--- config.mk ---
export PLATFORM = ihp-sg13g2
export DESIGN_NAME = regfile_scoreboard
export DESIGN_NICKNAME = d
export VERILOG_FILES = /design/src/rtl/regfile_scoreboard.sv
export SDC_FILE = /design/constraint.sdc
export NUM_CORES = 1
export LEC_CHECK = 0
export ABC_CLOCK_PERIOD_IN_PS = 2380
export BUFFER_PORTS_ARGS = -buffer_cell sg13g2_buf_2
export CAP_MARGIN = 20
export CORE_ASPECT_RATIO = 0.6
export CORE_MARGIN = 18
export CORE_UTILIZATION = 45
export CTS_BUF_LIST = sg13g2_buf_8
export DETAILED_ROUTE_END_ITERATION = 8
export PLACE_DENSITY_LB_ADDON = 0.1
export SKIP_LAST_GASP = 1
export SYNTH_ARGS = -nofsm -noshare
export SYNTH_HDL_FRONTEND = slang
export SYNTH_SLANG_ARGS = --single-unit
--- constraint.sdc ---
create_clock -name clk -period 2.38 [get_ports clk]
set_clock_uncertainty 0.05 [all_clocks]
set_input_delay 0.238 -clock clk [delete_from_list [all_inputs] [get_ports clk]]
set_output_delay 0.238 -clock clk [all_outputs]
set_load 0.01 [all_outputs]
--- src/rtl/regfile_scoreboard.sv ---
`default_nettype none
// ============================================================================
// Module      : regfile_scoreboard
// Description : NUM_REGS x DATA_W register file with two combinational read
//               ports, one clocked write port, optional write-to-read bypass,
//               optional hardwired-zero register 0 and a per-register pending
//               scoreboard for write-after-write hazard detection at issue.
// Ports       : clk, rst               - clock, synchronous active-high reset
//               read_reg1/2            - read addresses
//               read_data1/2           - read data (combinational)
//               read_ready1/2          - operand valid (not pending or bypassed)
//               write_reg/write_data/reg_write - writeback port
//               issue_reg/issue_valid  - issue destination request
//               issue_stall            - issue refused (WAW hazard)
//               pending_count          - number of pending registers
// Revision    : 1.0 - initial release
// ============================================================================
module regfile_scoreboard #(
    parameter int DATA_W   = 16,
    parameter int NUM_REGS = 8,
    parameter int ZERO_REG = 0,
    parameter int BYPASS   = 1,
    localparam int ADDR_W  = $clog2(NUM_REGS)
) (
    input  logic              clk,
    input  logic              rst,
    input  logic [ADDR_W-1:0] read_reg1,
    input  logic [ADDR_W-1:0] read_reg2,
    output logic [DATA_W-1:0] read_data1,
    output logic [DATA_W-1:0] read_data2,
    output logic              read_ready1,
    output logic              read_ready2,
    input  logic [ADDR_W-1:0] write_reg,
    input  logic [DATA_W-1:0] write_data,
    input  logic              reg_write,
    input  logic [ADDR_W-1:0] issue_reg,
    input  logic              issue_valid,
    output logic              issue_stall,
    output logic [ADDR_W:0]   pending_count
);

    localparam int CNT_W = ADDR_W + 1;

    logic [DATA_W-1:0]   r_regs [NUM_REGS];
    logic [NUM_REGS-1:0] r_pending;
    logic [CNT_W-1:0]    r_count;

    logic                w_write_en;
    logic                w_hazard;
    logic                w_issue_en;
    logic                w_inc;
    logic                w_dec;
    logic [NUM_REGS-1:0] w_clr_mask;
    logic [NUM_REGS-1:0] w_set_mask;
    logic [NUM_REGS-1:0] w_pending_nxt;

    // Writes to a hardwired-zero register 0 are dropped entirely.
    assign w_write_en = reg_write && !((ZERO_REG != 0) && (write_reg == '0));

    // A pending destination stops being a hazard if its writeback lands
    // in the same cycle.
    assign w_hazard    = r_pending[issue_reg] && !(reg_write && (write_reg == issue_reg));
    assign issue_stall = issue_valid && w_hazard;

    // Issue to a hardwired-zero register 0 is accepted but tracks nothing.
    assign w_issue_en = issue_valid && !w_hazard &&
                        !((ZERO_REG != 0) && (issue_reg == '0));

    always_comb begin
        w_clr_mask = '0;
        w_set_mask = '0;
        if (w_write_en) begin
            w_clr_mask[write_reg] = 1'b1;
        end
        if (w_issue_en) begin
            w_set_mask[issue_reg] = 1'b1;
        end
        // Set is applied after clear: the new producer wins on a same-register collision.
        w_pending_nxt = (r_pending & ~w_clr_mask) | w_set_mask;
    end

    // Count moves only on a real bit transition so it always equals the popcount.
    assign w_inc = w_issue_en && !r_pending[issue_reg];
    assign w_dec = w_write_en && r_pending[write_reg] &&
                   !(w_issue_en && (issue_reg == write_reg));

    always_ff @(posedge clk) begin
        if (rst) begin
            for (int i = 0; i < NUM_REGS; i++) begin
                r_regs[i] <= '0;
            end
            r_pending <= '0;
            r_count   <= '0;
        end else begin
            if (w_write_en) begin
                r_regs[write_reg] <= write_data;
            end
            r_pending <= w_pending_nxt;
            if (w_inc && !w_dec) begin
                r_count <= r_count + CNT_W'(1);
            end else if (w_dec && !w_inc) begin
                r_count <= r_count - CNT_W'(1);
            end
        end
    end

    assign pending_count = r_count;

    // Read ports: zero register, then bypass, then stored state.
    logic [1:0][ADDR_W-1:0] w_raddr;
    logic [1:0][DATA_W-1:0] w_rdata;
    logic [1:0]             w_rready;

    assign w_raddr[0] = read_reg1;
    assign w_raddr[1] = read_reg2;

    for (genvar p = 0; p < 2; p++) begin : g_rd
        logic w_zero;
        logic w_byp;
        assign w_zero      = (ZERO_REG != 0) && (w_raddr[p] == '0);
        assign w_byp       = (BYPASS != 0) && reg_write && (write_reg == w_raddr[p]);
        assign w_rdata[p]  = w_zero ? '0 : (w_byp ? write_data : r_regs[w_raddr[p]]);
        assign w_rready[p] = w_zero || w_byp || !r_pending[w_raddr[p]];
    end

    assign read_data1  = w_rdata[0];
    assign read_data2  = w_rdata[1];
    assign read_ready1 = w_rready[0];
    assign read_ready2 = w_rready[1];

endmodule
`default_nettype wire

==> results of run 1 <==
[worst max-delay path, delay by kind of cell]
family                 cells  cell delay (ps)
buffers and inverters      4              680
multiplexers               1              270
AO/OA/AOI/OAI              2              190
AND/OR/NAND/NOR            1               80
[cells by family (layout without fill, tap and decap cells)]
kind of cell	after synthesis	in the layout	synth area share, %
mux	77	77	18.8
buf+inv	216	366	9.76
other cells	1	140	0.0496
simple gates	137	137	8.29
flops	140	140	46.9
xor+xnor	11	11	1.09
compound gates	217	217	15.1
[final cells by class]
| class | instances | area share, % |
|---|---|---|
| flip-flops and latches | 140 | 39.1 |
| clock inverters | 12 | 0.372 |
| multi-input cells | 442 | 36.1 |
| repair buffers | 173 | 7.96 |
| clock buffers | 49 | 6.59 |
| tie cells | 140 | 5.79 |
| inverters | 132 | 4.09 |
[cell usage in the layout (no fill, tap or decap), drive strengths merged]
cell type / netlist / routed
and4: 4 / 4
xnor2: 7 / 7
nand4: 2 / 2
nand2b: 6 / 6
o21ai: 11 / 11
or4: 1 / 1
mux4: 68 / 68
and2: 11 / 11
xor2: 4 / 4
and3: 2 / 2
or2: 5 / 5
inv: 132 / 144
nand3: 4 / 4
a21o: 1 / 1
mux2: 9 / 9
a21oi: 74 / 74
a22oi: 130 / 130
dfrbpq: 140 / 140
a221oi: 1 / 1
nor2b: 40 / 40
nor4: 2 / 2
nand2: 15 / 15
nor3: 7 / 7
nor2: 38 / 38
tiehi: 1 / 140
buf: 84 / 222
[registers in the layout (all words and copies together) (netlist names)]
register / flops
pending_count: 4
r_pending: 8
r_regs: 128
[per-stage QoR]
stage / instance area [um2] / instances / setup slack (ps) / power (uW) / utilization (%)
floorplan: 15600 / 938 / 926 / 3680 / -
global placement: 16300 / 1027 / 584 / 3850 / 51.7
detailed placement: 16300 / 1027 / 597 / 3850 / 51.7
CTS: 17600 / 1088 / 624 / 6160 / 55.5
global route: 17600 / 1088 / 533 / 6340 / 55.5
finish: 17600 / 1088 / 621 / 6160 / 55.5
[worst max path at each step]
stage	from	depth (start not counted)	end
global route	read_reg2[2]	8	read_data2[4]
global placement	write_reg[0]	7	r_regs[5][14]
floorplan	read_reg1[2]	5	read_data1[10]
finish	read_reg2[2]	8	read_data2[4]
CTS	read_reg2[2]	8	read_data2[4]
detailed placement	write_reg[0]	7	r_regs[5][14]
[metal layers]
layer   part of all wire, %  wire length (um)  GRT usage [%]
Metal3                   51             17900           18.3
Metal2                   47             16700           21.7
Metal4                  2.0               698              0
Metal5                0.094                33              0
[power by group through the flow]
stage          sequential, uW  clock, uW  combinational, uW
2_1_floorplan            3310          0                374
3_3_place_gp             3320          0                524
3_5_place_dp             3320          0                524
4_1_cts                  3300       2340                526
5_1_grt                  3300       2460                572
6_report                 3300       2330                530
==> results.py, run 1 <==
metrics = {
    "power": {
        "internal_power_uw": 5030,
        "powerDensity_nw_per_um2": 351,
        "swShare_pct": 18.2,
        "vdd_ir_drop_max_mv": 7.33,
        "pwr-share-seq_pct": 53.6,
        "power_leakage_uw": 0.961,
        "clockPowerShare_pct": 37.8,
        "net-switching-power_uw": 1120,
        "power.share.combinational_pct": 8.6,
    },
    "clock_network": {
        "source_to_sink_clock_delay_at_the_later_pin_of_the_worst_skew_pair_ps": 300,
        "number_of_clock_buffers_inserted_by_tritoncts": 49,
        "cts_resized": 0,
        "cts_root_buf": "buf_8",
        "cts_max_path_buffers": 3,
        "cts_max_level": 5,
        "clk_pin_slew_ps": 30,
        "cts_hold_repair.buffers": 0,
        "numClockSinks": 140,
        "cts_tree": "built",
        "post_cts_setup_repair_bufs": 0,
    },
    "place": {
        "dp_hpwl_um": 27100,
        "globalplace.congestion": 0.464,
        "io_buffers": 70,
    },
    "yosys": {
        "netlist.area_leader.share_pct": 46.9,
        "synth_seq_cells": 140,
        "synth_seq_area_share_pct": 46.9,
        "ys_top_cells_by_area": "dfrbpq_1 (47%), mux4_1 (18%), a22oi_1 (9.6%)",
        "yosysTopAreaCell": "dfrbpq_1",
        "synth_most_common_cell": "dfrbpq_1",
        "postSynth.topFlopCell": "dfrbpq_1",
        "synth_cells": 799,
        "yosys_warnings": 1,
        "post_synth_instance_area_um2": 14600,
        "post_synthesis_cell_type_count": 32,
        "synth.top_cells.by_count": "dfrbpq_1 (140), inv_1 (132), a22oi_1 (130), a21oi_1 (74), mux4_1 (68)",
        "synthesis.area_per_instance_um2": 18.3,
    },
    "critical_path": {
        "ff2ff_setup_slack_ps": 850,
        "slowest_delay_ps": 270,
        "rr_startpoint": "r_pending[4]",
        "crit_arrival_ps": 1470,
        "reg2regPathDepth": 6,
        "critical_path_type": "primary input to output port",
        "worst_setup_path_end_kind": "output port",
        "critical-path-slowest-cell": "mux4_1",
        "critical-path-top-cell-by-count": "buf_2",
        "required_time_of_the_critical_path_ps": 2090,
        "setup.worst_path.start_class": "primary input",
        "reg2reg_to": "pending_count[2]",
        "cp_cell_sequence": "buf_2 > buf_2 > buf_2 > mux4_1 > nor2b_1 > a21oi_1 > a21oi_1 > buf_2",
        "worst-path-max-fanout": 8,
    },
    "detailed_routing": {
        "route.vias.total": 6602,
        "dr.first_iter.drc_count": 238,
        "wl_per_cell_um": 32.4,
        "firstDrtPassIters": 4,
        "detail-route-antenna-nets": 0,
        "routed_wl_um": 35300,
        "via_per_inst": 6.07,
        "route.detailed.drc": 0,
    },
    "floorplan": {
        "floorplan.tapcells": 0,
        "number_of_top_level_design_ports": 71,
        "core-area_um2": 31600,
        "num_rows": 36,
        "starting_density_of_the_core_pct": 46.3,
        "chipHeight_um": 176,
        "chipWidth_um": 269,
        "die_area_um2": 47200,
    },
    "sta": {
        "setup_violations": 0,
        "setup-tns-final_ps": 0,
        "timing.fmax_mhz": 568,
        "rsz0062_at_grt": "false",
        "hold_violations": 0,
        "hold_slack_ps": 46.1,
        "final.min_clock_period_ps": 1760,
        "timing.slew.headroom_pct": 74.9,
        "final_max_slew_viol_count": 0,
        "period_share_pct": 73.9,
        "worst-slew-pin-transition_ps": 631,
        "drv_fanout": 1,
    },
    "hold_path": {
        "hold_end": "pending_count[3]",
        "holdPathStages": 2,
        "holdCritPathClass": "primary input to flip-flop",
        "hold_path_startpoint": "rst",
    },
    "run": {
        "maximum_capacitance_violations": 0,
    },
    "finish": {
        "num-fill-cells": 1747,
        "final_nets": 1110,
        "multi_input_area_um2": 6340,
        "area_delta_synth_final_pct": 19.9,
        "register_area_um2": 6860,
        "diodes": 0,
        "drive_gt1_share_pct": 11.9,
    },
    "global_routing": {
        "grt_pass1_wl_um": 52900,
        "global_route_usage_over_all_layers_pct": 9.92,
        "grt.overflow.total": 0,
        "first_global_vias": 7053,
        "antenna_found_initial": 0,
        "grt_max_degree": 17,
    },
    "status": {
        "failing_checks": "max-fanout violations",
        "status": "finished, violations left",
    },
}
No activity file was read; power rests on OpenSTA's default activity.
==> run 2, diff against run 1 <==
--- a/config.mk
+++ b/config.mk
@@ -5,7 +5,7 @@
 export SDC_FILE = /design/constraint.sdc
 export NUM_CORES = 1
 export LEC_CHECK = 0
-export ABC_CLOCK_PERIOD_IN_PS = 2380
+export ABC_CLOCK_PERIOD_IN_PS = 1700
 export BUFFER_PORTS_ARGS = -buffer_cell sg13g2_buf_2
 export CAP_MARGIN = 20
 export CORE_ASPECT_RATIO = 0.6
==> constraint.sdc (replaced) <==
create_clock -name clk -period 1.7 [get_ports clk]
set_clock_uncertainty 0.05 [all_clocks]
set_input_delay 0.17 -clock clk [delete_from_list [all_inputs] [get_ports clk]]
set_output_delay 0.17 -clock clk [all_outputs]
set_load 0.01 [all_outputs]
==> run 2 against run 1 <==
- the flow still finishes with violations (max-fanout violations)
- critical path depth is 2 lower
- first-iteration DRC count is 18% higher
- via count is 0.68% higher
- register-to-register slack worse by 600 ps
- clock power is 41% higher
- critical endpoint is now issue_stall
- highest routed layer is now Metal4
==> results.py, run 2 (synthesis gave the netlist of run 1 again) <==
metrics = {
    "clock_network": {
        "cts_resized": 0,
        "cts_max_level": 5,
        "number_of_clock_buffers_inserted_by_tritoncts": 49,
        "numClockSinks": 140,
        "cts_root_buf": "buf_8",
        "source_to_sink_clock_delay_at_the_later_pin_of_the_worst_skew_pair_ps": 300,
        "post_cts_setup_repair_bufs": 0,
        "clk_pin_slew_ps": 30,
        "cts_hold_repair.buffers": 0,
        "cts_max_path_buffers": 3,
        "cts_tree": "built",
    },
    "sta": {
        "drv_fanout": 1,
        "final.min_clock_period_ps": 1570,
        "period_share_pct": 92.6,
        "timing.fmax_mhz": 635,
        "hold_violations": 0,
        "worst-slew-pin-transition_ps": 423,
        "setup-tns-final_ps": 0,
        "rsz0062_at_grt": "false",
        "setup_violations": 0,
        "timing.slew.headroom_pct": 83.1,
        "final_max_slew_viol_count": 0,
    },
    "run": {
        "maximum_capacitance_violations": 0,
    },
    "power": {
        "swShare_pct": 18.6,
        "powerDensity_nw_per_um2": 490,
        "net-switching-power_uw": 1610,
        "clockPowerShare_pct": 37.9,
        "power_leakage_uw": 0.952,
        "power.share.combinational_pct": 8.8,
        "pwr-share-seq_pct": 53.2,
        "internal_power_uw": 7060,
        "vdd_ir_drop_max_mv": 6.43,
    },
    "detailed_routing": {
        "dr.first_iter.drc_count": 282,
        "detail-route-antenna-nets": 0,
        "metal3_wirelength_um": 17900,
        "wl_per_cell_um": 32.7,
        "route.detailed.drc": 0,
        "metal4WireLength_um": 629,
        "firstDrtPassIters": 4,
        "routedLengthmetal2_um": 17000,
        "route.vias.total": 6647,
        "top_signal_layer_used": "Metal4",
        "via_per_inst": 6.12,
        "routed_wl_um": 35500,
    },
    "floorplan": {
        "floorplan.tapcells": 0,
        "core-area_um2": 31600,
        "starting_density_of_the_core_pct": 46.3,
        "chipHeight_um": 176,
        "num_rows": 36,
        "die_area_um2": 47200,
        "number_of_top_level_design_ports": 71,
        "chipWidth_um": 269,
    },
    "critical_path": {
        "cp_cell_sequence": "mux2_1 > a221oi_1 > buf_1 > a22oi_1 > and2_1 > buf_2",
        "worst-path-max-fanout": 5,
        "critical_path_type": "flip-flop to output port",
        "setup.worst_path.start_class": "flip-flop",
        "critical-path-slowest-cell": "dfrbpq_1",
        "worst_setup_path_end_kind": "output port",
        "required_time_of_the_critical_path_ps": 1480,
        "crit_arrival_ps": 1350,
        "slowest_delay_ps": 230,
    },
    "finish": {
        "final_nets": 1108,
        "area_delta_synth_final_pct": 20.8,
        "final_cell_mix": "inv_1 (144), dfrbpq_1 (140), tiehi (140)",
        "diodes": 0,
        "max_ffs_per_register": 128,
        "drive_gt1_share_pct": 13.6,
        "regMostFlops": "r_regs",
        "final_common_cell": "inv_1",
        "post-route-cell-area_um2": 17700,
    },
    "place": {
        "globalplace.congestion": 0.476,
        "dp_hpwl_um": 26800,
        "placement.cell_area_um2": 16500,
        "io_buffers": 70,
    },
    "global_routing": {
        "first_global_vias": 7066,
        "grt_max_degree": 17,
        "antenna_found_initial": 0,
        "global_route_usage_over_all_layers_pct": 9.96,
        "grt.overflow.total": 0,
        "grt_pass1_wl_um": 52900,
    },
    "status": {
        "status": "finished, violations left",
        "failing_checks": "max-fanout violations",
    },
    "hold_path": {
        "holdCritPathClass": "primary input to flip-flop",
    },
}
==> run 2: critical path, delay by kind of cell (launching register included) <==
| kind | cells | cell delay, ps |
|---|---|---|
| AND/OR/NAND/NOR | 1 | 110 |
| flip-flops | 1 | 230 |
| buffers and inverters | 2 | 220 |
| multiplexers | 1 | 140 |
| AO/OA/AOI/OAI | 2 | 340 |
==> run 2: cell type report <==
type / count / area [um2]
multi-input combinational: 442 / 6340
clock buffer: 49 / 1160
clock inverter: 12 / 65.3
tie: 140 / 1020
timing repair buffer: 171 / 1520
fill: 1768 / 13900
inverter: 132 / 719
sequential: 140 / 6860
==> run 2: per-stage QoR <==
stage / util [%] / cells / total power (uW) / hold slack [ps] / setup slack [ps]
after floorplan: - / 938 / 5160 / 239 / 382
after global routing: 55.9 / 1086 / 8910 / 23.6 / 33.0
after global placement: 52.0 / 1025 / 5400 / 263 / 226
after detailed placement: 52.0 / 1025 / 5400 / 267 / 233
final: 55.9 / 1086 / 8670 / 42.8 / 126
after CTS: 55.9 / 1086 / 8660 / 19.8 / 130
==> run 2: path summary, 6_finish.rpt <==
kind / start / endpoint / slack, ps / depth (start not counted)
worst max register to register: r_pending[4] / pending_count[2] / 250 / 6
worst min register to register: pending_count[3] / pending_count[3] / 270 / 2
worst min-delay path: write_data[5] / r_regs[0][5] / 40 / 3
worst max-delay path: r_pending[4] / issue_stall / 130 / 6
==> run 2: metal layers <==
layer   GRT usage, %  vias to the layer above
Metal1             -                     3421
Metal2          21.9                     3121
Metal3          18.1                      105
Metal4         0.148                        0
Metal5             0                        -
==> run 2: power groups by stage <==
stage	Combinational [uW]	Clock, uW	Sequential [uW]
2_1_floorplan	524	0	4630
3_3_place_gp	754	0	4650
4_1_cts	757	3290	4610
5_1_grt	821	3470	4620
3_5_place_dp	753	0	4650
6_report	765	3290	4610
